--- config.mk ---
export PLATFORM = asap7
export DESIGN_NAME = tdc_uart_framer_flat
export DESIGN_NICKNAME = d
export VERILOG_FILES = /design/src/rtl/tdc_uart_framer_if.sv /design/src/rtl/tdc_uart_framer.sv /design/src/flat_wrapper.sv
export SDC_FILE = /design/constraint.sdc
export NUM_CORES = 1
export LEC_CHECK = 0
export ABC_AREA = 0
export BUFFER_PORTS_ARGS = -buffer_cell BUFx2_ASAP7_75t_R
export CAP_MARGIN = 40
export CORE_MARGIN = 1
export CORE_UTILIZATION = 25
export CORNER = BC
export DETAILED_ROUTE_END_ITERATION = 10
export SLEW_MARGIN = 30
export SYNTH_ARGS = -nofsm -noshare
export SYNTH_HDL_FRONTEND = slang
export SYNTH_SLANG_ARGS = --single-unit
export TNS_END_PERCENT = 50
--- constraint.sdc ---
# times in ps, capacitances in fF
create_clock -name clk -period 500 [get_ports clk]
set_input_delay 25 -clock clk [delete_from_list [all_inputs] [get_ports clk]]
set_output_delay 25 -clock clk [all_outputs]
set_load 1 [all_outputs]
--- src/rtl/tdc_uart_framer_if.sv ---
`default_nettype none
// ============================================================================
// Module      : tdc_uart_framer_if
// Description : Valid/ready handshake carrying one TDC count into the framer.
// Revision    : 1.0 - initial release
// ============================================================================
interface tdc_uart_framer_if #(
    parameter int DATA_W = 16
);
    logic [DATA_W-1:0] data_in;
    logic              data_valid;
    logic              data_ready;

    modport master (
        output data_in,
        output data_valid,
        input  data_ready
    );

    modport slave (
        input  data_in,
        input  data_valid,
        output data_ready
    );
endinterface
`default_nettype wire

--- src/rtl/tdc_uart_framer.sv ---
`default_nettype none
// ============================================================================
// Module      : tdc_uart_framer
// Description : Splits a TDC count into bytes and sends them as 8N1 UART.
// Revision    : 1.0 - initial release
// ============================================================================
module tdc_uart_framer #(
    parameter int          DATA_W       = 16,
    parameter int          CLKS_PER_BIT = 87,
    parameter int          SYNC_EN      = 1,
    parameter logic [7:0]  SYNC_BYTE    = 8'hA5
) (
    input  wire logic        clk,
    input  wire logic        reset,
    tdc_uart_framer_if.slave bus,
    output logic             tx,
    output logic             eot,
    output logic             busy
);

    localparam int c_nb      = (DATA_W + 7) / 8;
    localparam int c_total   = c_nb + ((SYNC_EN != 0) ? 1 : 0);
    localparam int c_pad_w   = c_nb * 8;
    localparam int c_frame_w = c_total * 8;
    localparam int c_bit_cw  = $clog2(CLKS_PER_BIT);
    localparam int c_byte_cw = $clog2(c_total + 1);

    localparam logic [c_bit_cw-1:0]  c_bit_last  = c_bit_cw'(CLKS_PER_BIT - 1);
    localparam logic [c_byte_cw-1:0] c_byte_last = c_byte_cw'(c_total - 1);

    typedef enum logic [2:0] {
        S_IDLE  = 3'd0,
        S_START = 3'd1,
        S_DATA  = 3'd2,
        S_STOP  = 3'd3,
        S_DONE  = 3'd4
    } state_t;

    state_t                 r_state;
    logic [c_bit_cw-1:0]    r_bit_cnt;
    logic [2:0]             r_bit_idx;
    logic [c_byte_cw-1:0]   r_byte_cnt;
    logic [7:0]             r_shift;
    logic [c_frame_w-1:0]   r_frame;
    logic                   r_tx;
    logic                   r_eot;
    logic                   r_busy;
    logic                   r_ready;

    logic [c_pad_w-1:0]     w_padded;
    logic [c_frame_w-1:0]   w_frame;
    logic                   w_accept;
    logic                   w_bit_end;

    assign w_padded  = c_pad_w'(bus.data_in);
    assign w_accept  = bus.data_valid & r_ready;
    assign w_bit_end = (r_bit_cnt == c_bit_last);

    // Whole frame is laid out MSB-first so bytes leave from the top.
    generate
        if (SYNC_EN != 0) begin : g_sync
            assign w_frame = {SYNC_BYTE, w_padded};
        end else begin : g_nosync
            assign w_frame = w_padded;
        end
    endgenerate

    always_ff @(posedge clk or posedge reset) begin
        if (reset) begin
            r_state    <= S_IDLE;
            r_bit_cnt  <= '0;
            r_bit_idx  <= '0;
            r_byte_cnt <= '0;
            r_shift    <= '0;
            r_frame    <= '0;
            r_tx       <= 1'b1;
            r_eot      <= 1'b0;
            r_busy     <= 1'b0;
            r_ready    <= 1'b1;
        end else begin
            r_eot <= 1'b0;
            if ((r_state == S_IDLE || r_state == S_DONE) && w_accept) begin
                r_state    <= S_START;
                r_bit_cnt  <= '0;
                r_byte_cnt <= '0;
                r_shift    <= w_frame[c_frame_w-1 -: 8];
                r_frame    <= w_frame << 8;
                r_tx       <= 1'b0;
                r_busy     <= 1'b1;
                r_ready    <= 1'b0;
            end else begin
                case (r_state)
                    S_IDLE: begin
                        r_busy <= 1'b0;
                    end
                    S_START: begin
                        if (w_bit_end) begin
                            r_bit_cnt <= '0;
                            r_bit_idx <= '0;
                            r_tx      <= r_shift[0];
                            r_shift   <= r_shift >> 1;
                            r_state   <= S_DATA;
                        end else begin
                            r_bit_cnt <= r_bit_cnt + 1'b1;
                        end
                    end
                    S_DATA: begin
                        if (w_bit_end) begin
                            r_bit_cnt <= '0;
                            if (r_bit_idx == 3'd7) begin
                                r_tx    <= 1'b1;
                                r_state <= S_STOP;
                            end else begin
                                r_bit_idx <= r_bit_idx + 1'b1;
                                r_tx      <= r_shift[0];
                                r_shift   <= r_shift >> 1;
                            end
                        end else begin
                            r_bit_cnt <= r_bit_cnt + 1'b1;
                        end
                    end
                    S_STOP: begin
                        if (w_bit_end) begin
                            r_bit_cnt <= '0;
                            // Ready rises with eot so the next count lands on the DONE edge.
                            if (r_byte_cnt == c_byte_last) begin
                                r_state <= S_DONE;
                                r_eot   <= 1'b1;
                                r_ready <= 1'b1;
                            end else begin
                                r_byte_cnt <= r_byte_cnt + 1'b1;
                                r_shift    <= r_frame[c_frame_w-1 -: 8];
                                r_frame    <= r_frame << 8;
                                r_tx       <= 1'b0;
                                r_state    <= S_START;
                            end
                        end else begin
                            r_bit_cnt <= r_bit_cnt + 1'b1;
                        end
                    end
                    S_DONE: begin
                        r_busy  <= 1'b0;
                        r_state <= S_IDLE;
                    end
                    default: begin
                        r_state <= S_IDLE;
                    end
                endcase
            end
        end
    end

    assign tx             = r_tx;
    assign eot            = r_eot;
    assign busy           = r_busy;
    assign bus.data_ready = r_ready;

endmodule
`default_nettype wire

--- src/flat_wrapper.sv ---
// flat-port wrapper written by rule: the top's interface ports become plain ports
module tdc_uart_framer_flat 
#(
    parameter int          DATA_W       = 16,
    parameter int          CLKS_PER_BIT = 87,
    parameter int          SYNC_EN      = 1,
    parameter logic [7:0]  SYNC_BYTE    = 8'hA5
)
  (clk, reset, tx, eot, busy, bus_data_in, bus_data_valid, bus_data_ready);
  tdc_uart_framer_if #(.DATA_W(DATA_W)) bus_i ();
  input  wire logic clk;
  input  wire logic reset;
  output logic tx;
  output logic eot;
  output logic busy;
  input wire logic [$bits(bus_i.data_in)-1:0] bus_data_in;
  input wire logic [$bits(bus_i.data_valid)-1:0] bus_data_valid;
  output wire logic [$bits(bus_i.data_ready)-1:0] bus_data_ready;
  assign bus_i.data_in = bus_data_in;
  assign bus_i.data_valid = bus_data_valid;
  assign bus_data_ready = bus_i.data_ready;
  tdc_uart_framer #(.DATA_W(DATA_W), .CLKS_PER_BIT(CLKS_PER_BIT), .SYNC_EN(SYNC_EN), .SYNC_BYTE(SYNC_BYTE)) u_core (.clk(clk), .reset(reset), .bus(bus_i), .tx(tx), .eot(eot), .busy(busy));
endmodule
==> results.json, run 1 <==
{
  "fillers": 654,
  "start_util_pct": 25.7,
  "fin_setup_tns_ps": 0,
  "fin_nets": 332,
  "synth_area_um2": 35.2,
  "synthTopCellsByArea": "DFFASRHQNx1 46%, OA21x2 7.8%, AO21x1 4.2%, INVx1 4.2%, OR3x1 3.7%",
  "pre_cts_ws_ps": 240,
  "rsz0062_at_grt": "false",
  "synth_common_cells": "43 x DFFASRHQNx1, 34 x INVx1, 27 x OA21x2",
  "antennaDiodeCount": 0,
  "worstPathArrival_ps": 299,
  "ant_nets": 0,
  "clock_path_buffers": 2,
  "fin_util_pct": 30.4,
  "ctsHoldBuffers": 9,
  "maxSlewHeadroom_pct": 56.5,
  "route.m3.wl_um": 311,
  "post-synth-top-area-cell": "DFFASRHQNx1",
  "whs_ps": 5.48,
  "worstPathRequired_ps": 529,
  "netlist_instances": 245,
  "worst-slew-pin-transition_ps": 139,
  "m4_length_um": 39,
  "htreeDepth": 2,
  "drt_iter0_markers": 63,
  "dieArea_um2": 192,
  "r2r-start": "u_core.r_state[0]",
  "cts_resized": 0,
  "clk_latency_ps": 43,
  "grt_pass1_wl_um": 1050,
  "synth_cell_types": 33,
  "path_max_fanout": 26,
  "min-delay-start": "bus_data_in[3]",
  "post-cts-setup-buffers": 0,
  "synth-seq-cells": 43,
  "cts_buffers": 5,
  "synth_top_area_share_pct": 46.3,
  "path_clk_slew_ps": 20,
  "synthToLayoutAreaGrowth_pct": 18.7,
  "coreArea_um2": 137,
  "rows": 43,
  "post-route-min-period_ps": 270,
  "path_class": "reg2reg",
  "viasPerCell": 6.10,
  "grt.total_usage_pct": 4.06,
  "vias": 2438,
  "yosysWarnings": 1,
  "wl_m2_um": 262,
  "cp-end-kind": "register",
  "final-max-slew-violation-count": 0,
  "gp_congestion": 0.533,
  "clock-sinks": 43,
  "regToRegSetupSlack_ps": 230,
  "timing.max_cap.violations": 0,
  "fmax_mhz": 3700,
  "hold_class": "in2reg",
  "synth.most_common_cell": "DFFASRHQNx1",
  "holdPathStages": 3,
  "ir_drop_uv": 1800,
  "drive_gt1_share_pct": 30.6,
  "gr-total-overflow": 0,
  "clockRootBuffer": "BUFx4",
  "outcome": "finished clean",
  "boundaryPins": 23,
  "drt-total-wl_um": 627,
  "firstDrtPassIters": 2,
  "wl_per_cell_um": 1.57,
  "crit_path_start_kind": "register",
  "r2r_cells": 5,
  "power_density_nw_per_um2": 4240,
  "fin_crit_sh_pct": 54.0,
  "final-setup-viol-count": 0,
  "route.detailed.drc": 0,
  "die_y_um": 13.9,
  "synthFlopType": "DFFASRHQNx1",
  "layout_setup_ws_ps": 230,
  "dpl.hpwl_um": 456,
  "hold_path_end": "u_core.r_frame[11]",
  "die-width_um": 13.9,
  "synth_area_per_cell_um2": 0.144,
  "first_global_vias": 2252,
  "leakage_nw": 21.0,
  "synth_seq_area_share_pct": 46.3,
  "fin_skew_ps": 3.25,
  "cts_tree": "built",
  "async_reset_ff_share_pct": 100,
  "grt_max_degree": 27,
  "worstReg2RegEnd": "u_core.r_frame[16]",
  "hold_violations": 0,
  "placement.io_buffers": 22
}
-- worst max path at each step --
stage                            startpoint                    to  slack (ps)  cells after the start
after floorplan           u_core.r_state[1]    u_core.r_frame[19]         295                      7
after global placement    u_core.r_state[0]    u_core.r_frame[23]         244                      5
after detailed placement  u_core.r_state[0]  u_core.r_byte_cnt[1]         240                      5
after CTS                 u_core.r_state[0]  u_core.r_byte_cnt[1]         236                      5
after global routing      u_core.r_state[0]    u_core.r_frame[16]         224                      5
final                     u_core.r_state[0]    u_core.r_frame[16]         230                      5
-- sequential cells by signal, summed over array words and instances, names as in the netlist, 2 cells and up --
name               flops
u_core.r_frame        16
u_core.r_shift         8
u_core.r_bit_cnt       7
u_core.r_bit_idx       3
u_core.r_state         3
u_core.r_byte_cnt      2
-- cells by family after synthesis --
family	Yosys count	synth area share, %
flops	43	46.3
simple gates	76	20.3
other cells	1	0.124
buf+inv	48	7.95
compound gates	76	24.9
xor+xnor	1	0.455
-- where the power goes --
part	internal, W	switching [W]
logic	0.00000442	0.00000693
registers	0.0000748	0
clock network	0.0000475	0.0000434
-- layer usage --
layer / GRT usage (%) / part of all wire [%] / vias to the layer above
M7: 0 / 0 / -
M6: 0 / 0 / 0
M5: 0.899 / 2.1 / 0
M4: 1.31 / 6.2 / 16
M3: 8.28 / 50 / 97
M2: 9.31 / 42 / 1394
M1: - / - / 931
-- cell usage in the layout (no fill, tap or decap), drive strengths merged, types with 2 or more instances in the layout --
cell type	n
OR4	9
DFFASRHQN	43
AND3	10
AND4	4
INV	35
AOI221	2
OA21	27
OR3	15
OAI21	2
AO22	8
NOR2	6
BUF	40
AOI21	10
OA211	2
OR2	2
AND2	14
AOI211	3
AO21	17
TIEHI	43
NAND2	15
-- through the flow --
step                std cells   power, W  cell area [µm²]
floorplan                 287  0.0000825             37.1
global placement          382  0.0000864             39.9
detailed placement        383  0.0000871             40.2
CTS                       400   0.000179             41.8
global route              400   0.000183             41.8
finish                    400   0.000177             41.8
-- final cells by class --
class	instances	area, µm²	area share, %
sequential	43	16.3	39.0
tie	43	1.88	4.50
inverter	34	1.49	3.56
clock inverter	1	0.0729	0.174
clock buffer	7	0.919	2.20
tap	86	2.51	6.00
timing repair buffer	33	2.55	6.10
multi-input combinational	153	16.1	38.5
-- worst max-delay path: stages (launching register included) --
cell         delay, ps
DFFASRHQNx1         66
NAND2x2             18
OR3x1               59
OA31x2              64
NAND2x1             18
OA21x2              18
No activity file was read; power rests on OpenSTA's default activity.
==> run 2: changes to the inputs <==
==> constraint.sdc (replaced) <==
# times in ps, capacitances in fF
create_clock -name clk -period 220 [get_ports clk]
set_input_delay 11 -clock clk [delete_from_list [all_inputs] [get_ports clk]]
set_output_delay 11 -clock clk [all_outputs]
set_load 1 [all_outputs]
==> run 2 against run 1 <==
Net effect:
- register-to-register slack got worse by 210 ps
- first-iteration DRC count decreased by 24%
- final area increased by 3.5%
- critical path type unchanged
==> results.json, run 2 (synthesis gave the netlist of run 1 again) <==
{
  "largest_reg_flops": 16,
  "fin_setup_tns_ps": 0,
  "leakage_nw": 22.8,
  "rsz0062_at_grt": "false",
  "route.detailed.drc": 0,
  "worstPathArrival_ps": 240,
  "fin_skew_ps": 3.22,
  "worst-slew-pin-transition_ps": 84.8,
  "worstPathRequired_ps": 259,
  "htreeDepth": 2,
  "final-max-slew-violation-count": 0,
  "outcome": "finished clean",
  "wl_per_cell_um": 1.55,
  "dpl.hpwl_um": 459,
  "min-delay-start": "bus_data_in[3]",
  "gp_congestion": 0.526,
  "path_clk_slew_ps": 20,
  "drive_gt1_share_pct": 34.5,
  "die-width_um": 13.9,
  "ir_drop_uv": 3580,
  "cts_tree": "built",
  "worstReg2RegEnd": "u_core.r_shift[1]",
  "final_cell_mix": "43 x DFFASRHQNx1, 43 x TIEHIx1, 40 x BUFx2, 34 x INVx1, 27 x OA21x2",
  "firstDrtPassIters": 2,
  "grt_pass1_wl_um": 1080,
  "fin_crit_sh_pct": 91.5,
  "vias": 2499,
  "clock-sinks": 43,
  "path_max_fanout": 9,
  "start_util_pct": 25.7,
  "top_register": "u_core.r_frame",
  "cp-end-kind": "register",
  "ant_nets": 0,
  "cts_resized": 0,
  "die_y_um": 13.9,
  "register_area_um2": 16.3,
  "grt.total_usage_pct": 4.31,
  "crit_path_start_kind": "register",
  "regToRegSetupSlack_ps": 19,
  "r2r-start": "u_core.r_state[0]",
  "viasPerCell": 5.96,
  "cts_buffers": 5,
  "reg_top3": "u_core.r_frame (16), u_core.r_shift (8), u_core.r_bit_cnt (7)",
  "fin_nets": 351,
  "path_class": "reg2reg",
  "first_global_vias": 2348,
  "clock_path_buffers": 2,
  "fin_util_pct": 31.5,
  "antennaDiodeCount": 0,
  "synthToLayoutAreaGrowth_pct": 22.8,
  "maxSlewHeadroom_pct": 73.5,
  "drt_iter0_markers": 48,
  "clockRootBuffer": "BUFx4",
  "holdPathStages": 4,
  "rows": 43,
  "boundaryPins": 23,
  "grt_max_degree": 27,
  "fmax_mhz": 4970,
  "fillers": 649,
  "timing.max_cap.violations": 0,
  "post-route-min-period_ps": 201,
  "placement.io_buffers": 22,
  "r2r_cells": 6,
  "multi_input_area_um2": 16.1,
  "hold_violations": 0,
  "final-setup-viol-count": 0,
  "hold_path_end": "u_core.r_frame[11]",
  "dieArea_um2": 192,
  "power_density_nw_per_um2": 9360,
  "clk_latency_ps": 43,
  "hold_class": "in2reg",
  "gr-total-overflow": 0,
  "drt-total-wl_um": 648,
  "coreArea_um2": 137
}
## run 2: cell types whose count changed in the layout (fill, tap and decap cells not counted), sizes merged
cell | before | now
BUF | 40 | 59
## run 2: worst max-delay path by stage
stage / from / end / slack (ps) / cells after the start
after detailed placement: u_core.r_state[0] / u_core.r_shift[4] / 26 / 6
after floorplan: u_core.r_state[1] / u_core.r_frame[19] / 15 / 7
after global placement: u_core.r_state[0] / u_core.r_shift[4] / 27 / 7
final: u_core.r_state[0] / u_core.r_shift[1] / 19 / 6
after global routing: u_core.r_state[1] / u_core.r_frame[16] / 14 / 7
after CTS: u_core.r_state[1] / u_core.r_shift[0] / 21 / 6
## run 2: cell type report
class                           instances  area share (%)
Clock buffer                            7            2.12
Timing Repair Buffer                   52            9.30
Clock inverter                          1           0.168
Tie cell                               43            4.35
Sequential cell                        43            37.7
Multi-Input combinational cell        153            37.2
Tap cell                               86            5.80
Inverter                               34            3.44
## run 2: power breakdown
part	switching [W]	total, W	leakage, nW	internal [W]
logic	0.0000166	0.0000284	17.5	0.0000118
clock network	0.0000987	0.000207	0.810	0.000108
registers	0	0.000170	4.45	0.000170
## run 2: layer usage
metal / GRT usage, % / vias to the layer above / wire length [µm]
M7: 0 / - / 0
M6: 0 / 0 / 0
M5: 1.11 / 0 / 18
M4: 1.54 / 21 / 44
M3: 8.87 / 103 / 326
M2: 9.49 / 1406 / 259
M1: - / 969 / -
## run 2: repair_timing
| action | in CTS | in global routing |
|---|---|---|
| setup buffers | 0 | 0 |
| endpoints found under the hold margin | 18 | 0 |
| hold buffers | 18 | 0 |
## run 2: critical path, cell delays in order, from the launching register on
cell         delay [ps]
DFFASRHQNx1          50
BUFx3                23
NOR2x2                9
AND4x1               31
AO21x1               35
NOR2x2               24
OA21x2               23
## run 2: metrics by stage
step	instance area, µm²	power (W)	hold slack, ps	instances	setup WS, ps
final	43.3	0.000405	2.92	419	18.8
after global routing	43.3	0.000421	1.31	419	13.6
after CTS	43.3	0.000411	1.75	419	20.9
after detailed placement	41.0	0.000197	26.4	393	25.5
after global placement	41.0	0.000197	26.4	393	26.9
after floorplan	37.1	0.000187	14.4	287	15.2
==> run 3: changes to the inputs <==
--- a/config.mk
+++ b/config.mk
@@ -6,12 +6,14 @@
 export NUM_CORES = 1
 export LEC_CHECK = 0
 export ABC_AREA = 0
+export ABC_CLOCK_PERIOD_IN_PS = 220
 export BUFFER_PORTS_ARGS = -buffer_cell BUFx2_ASAP7_75t_R
 export CAP_MARGIN = 40
 export CORE_MARGIN = 1
 export CORE_UTILIZATION = 25
 export CORNER = BC
 export DETAILED_ROUTE_END_ITERATION = 10
+export REMOVE_ABC_BUFFERS = 1
 export SLEW_MARGIN = 30
 export SYNTH_ARGS = -nofsm -noshare
 export SYNTH_HDL_FRONTEND = slang
==> run 3 against run 2 <==
Net effect:
- final area hardly changed
- worst hold slack better by 0.94 ps
- die area stayed put
- clock skew is 0.87 ps lower
- wire length is 2.2% lower
- utilization hardly changed
- sequential share of layout area hardly changed
- clock-buffer cell count is 1 higher
- critical path type unchanged
==> results.json, run 3 (synthesis gave the netlist of run 1 again) <==
{
  "fmax_mhz": 4970,
  "clock_path_buffers": 2,
  "cp-endpoint": "u_core.r_shift[2]",
  "start_util_pct": 25.7,
  "layout_setup_ws_ps": 18.7,
  "viasPerCell": 5.81,
  "route.detailed.drc": 0,
  "drt_iter0_markers": 41,
  "power_w": 0.000390,
  "grt_max_degree": 27,
  "cts_buffers": 5,
  "placement.io_buffers": 22,
  "fillers": 692,
  "die_y_um": 13.9,
  "register_area_um2": 16.3,
  "gp_congestion": 0.523,
  "r2r_cells": 6,
  "worst-slew-pin-transition_ps": 74.0,
  "antennaDiodeCount": 0,
  "reg_top3": "u_core.r_frame (16), u_core.r_shift (8), u_core.r_bit_cnt (7)",
  "whs_ps": 3.86,
  "fin_nets": 352,
  "worstPathRequired_ps": 259,
  "multi_input_area_um2": 16.1,
  "ant_nets": 0,
  "clock-sinks": 43,
  "timing.max_cap.violations": 0,
  "worstPathArrival_ps": 240,
  "final-max-slew-violation-count": 0,
  "pre_cts_ws_ps": 24.0,
  "cts_resized": 0,
  "die-width_um": 13.9,
  "post-cts-setup-buffers": 0,
  "power_density_nw_per_um2": 9010,
  "synthToLayoutAreaGrowth_pct": 22.8,
  "top_register": "u_core.r_frame",
  "firstDrtPassIters": 3,
  "rows": 43,
  "boundaryPins": 23,
  "hold_class": "in2reg",
  "crit_start": "u_core.r_state[0]",
  "drive_gt1_share_pct": 34.7,
  "outcome": "finished clean",
  "grt_pass1_wl_um": 1080,
  "clockRootBuffer": "BUFx4",
  "clk_latency_ps": 42,
  "regToRegSetupSlack_ps": 19,
  "post-route-min-period_ps": 201,
  "htreeDepth": 2,
  "dieArea_um2": 192,
  "fin_crit_sh_pct": 91.5,
  "leakage_nw": 22.8,
  "fin_skew_ps": 2.35,
  "path_class": "reg2reg",
  "vias": 2439,
  "cts_tree": "built",
  "coreArea_um2": 137,
  "rsz0062_at_grt": "false",
  "largest_reg_flops": 16,
  "dpl.hpwl_um": 464,
  "worstReg2RegEnd": "u_core.r_shift[2]",
  "wl_per_cell_um": 1.51,
  "ir_drop_uv": 2820,
  "final_cell_mix": "43 x DFFASRHQNx1, 43 x TIEHIx1, 42 x BUFx2, 34 x INVx1, 27 x OA21x2",
  "r2r-start": "u_core.r_state[0]",
  "maxSlewHeadroom_pct": 76.9,
  "path_max_fanout": 9,
  "hold_violations": 0,
  "final-setup-viol-count": 0,
  "cp-end-kind": "register",
  "holdPathStages": 4,
  "drt-total-wl_um": 634,
  "grt.total_usage_pct": 4.23,
  "crit_path_start_kind": "register",
  "path_clk_slew_ps": 18,
  "gr-total-overflow": 0,
  "first_global_vias": 2366
}
==> run 3: changes by cell type in the layout (fill, tap and decap cells not counted) <==
cell   change
BUFx2      +2
BUFx3      +1
BUFx8      -1
INVx3      -1
==> run 3: power breakdown <==
part	switching (W)	internal, W	leakage, nW
Sequential	0	0.000170	4.45
Clock	0.0000943	0.0000967	0.696
Combinational	0.0000165	0.0000118	17.7
Total	0.000111	0.000279	22.8
==> run 3: worst max-delay path: stages, from the launching register on <==
cell and delay, ps:
DFFASRHQNx1 51, BUFx3 23, NOR2x2 9, AND4x1 31
AO21x1 35, NOR2x2 25, OA21x2 23
==> run 3: worst min path at each step <==
stage | startpoint | end | slack [ps]
3_3_place_gp | bus_data_in[1] | u_core.r_frame[9] | 26
3_5_place_dp | bus_data_in[1] | u_core.r_frame[9] | 26
2_1_floorplan | bus_data_in[0] | u_core.r_frame[8] | 14
6_report | bus_data_in[7] | u_core.r_frame[15] | 4
5_1_grt | bus_data_in[3] | u_core.r_frame[11] | 2
4_1_cts | bus_data_in[3] | u_core.r_frame[11] | 2
==> run 3: per-layer routing <==
metal | vias to the layer above | track usage, % | wire length [µm]
M1 | 971 | - | -
M2 | 1352 | 10.1 | 263
M3 | 101 | 8.06 | 305
M4 | 15 | 1.60 | 52
M5 | 0 | 0.985 | 13
M6 | 0 | 0 | 0
M7 | - | 0 | 0
==> run 3: final cells by class <==
type / instances / share of cell area, %
inverters: 34 / 3.44
multi-input cells: 153 / 37.2
clock buffers: 8 / 2.06
well taps: 86 / 5.80
flip-flops and latches: 43 / 37.7
tie cells: 43 / 4.35
repair buffers: 53 / 9.50
==> run 3: what timing repair did <==
item,4_1_cts,5_1_grt
hold buffers,18,0
endpoints found under the setup margin,0,0
endpoints found under the hold margin,16,0
==> run 3: stage by stage <==
| step | instance area (µm²) | setup TNS [ps] | instances | utilization (%) |
|---|---|---|---|---|
| finish | 43.3 | 0 | 420 | 31.5 |
| floorplan | 35.8 | -170 | 273 | - |
| global placement | 41.1 | 0 | 394 | 29.9 |
| global route | 43.3 | 0 | 420 | 31.5 |
| detailed placement | 41.1 | 0 | 394 | 29.9 |
| CTS | 43.3 | 0 | 420 | 31.5 |
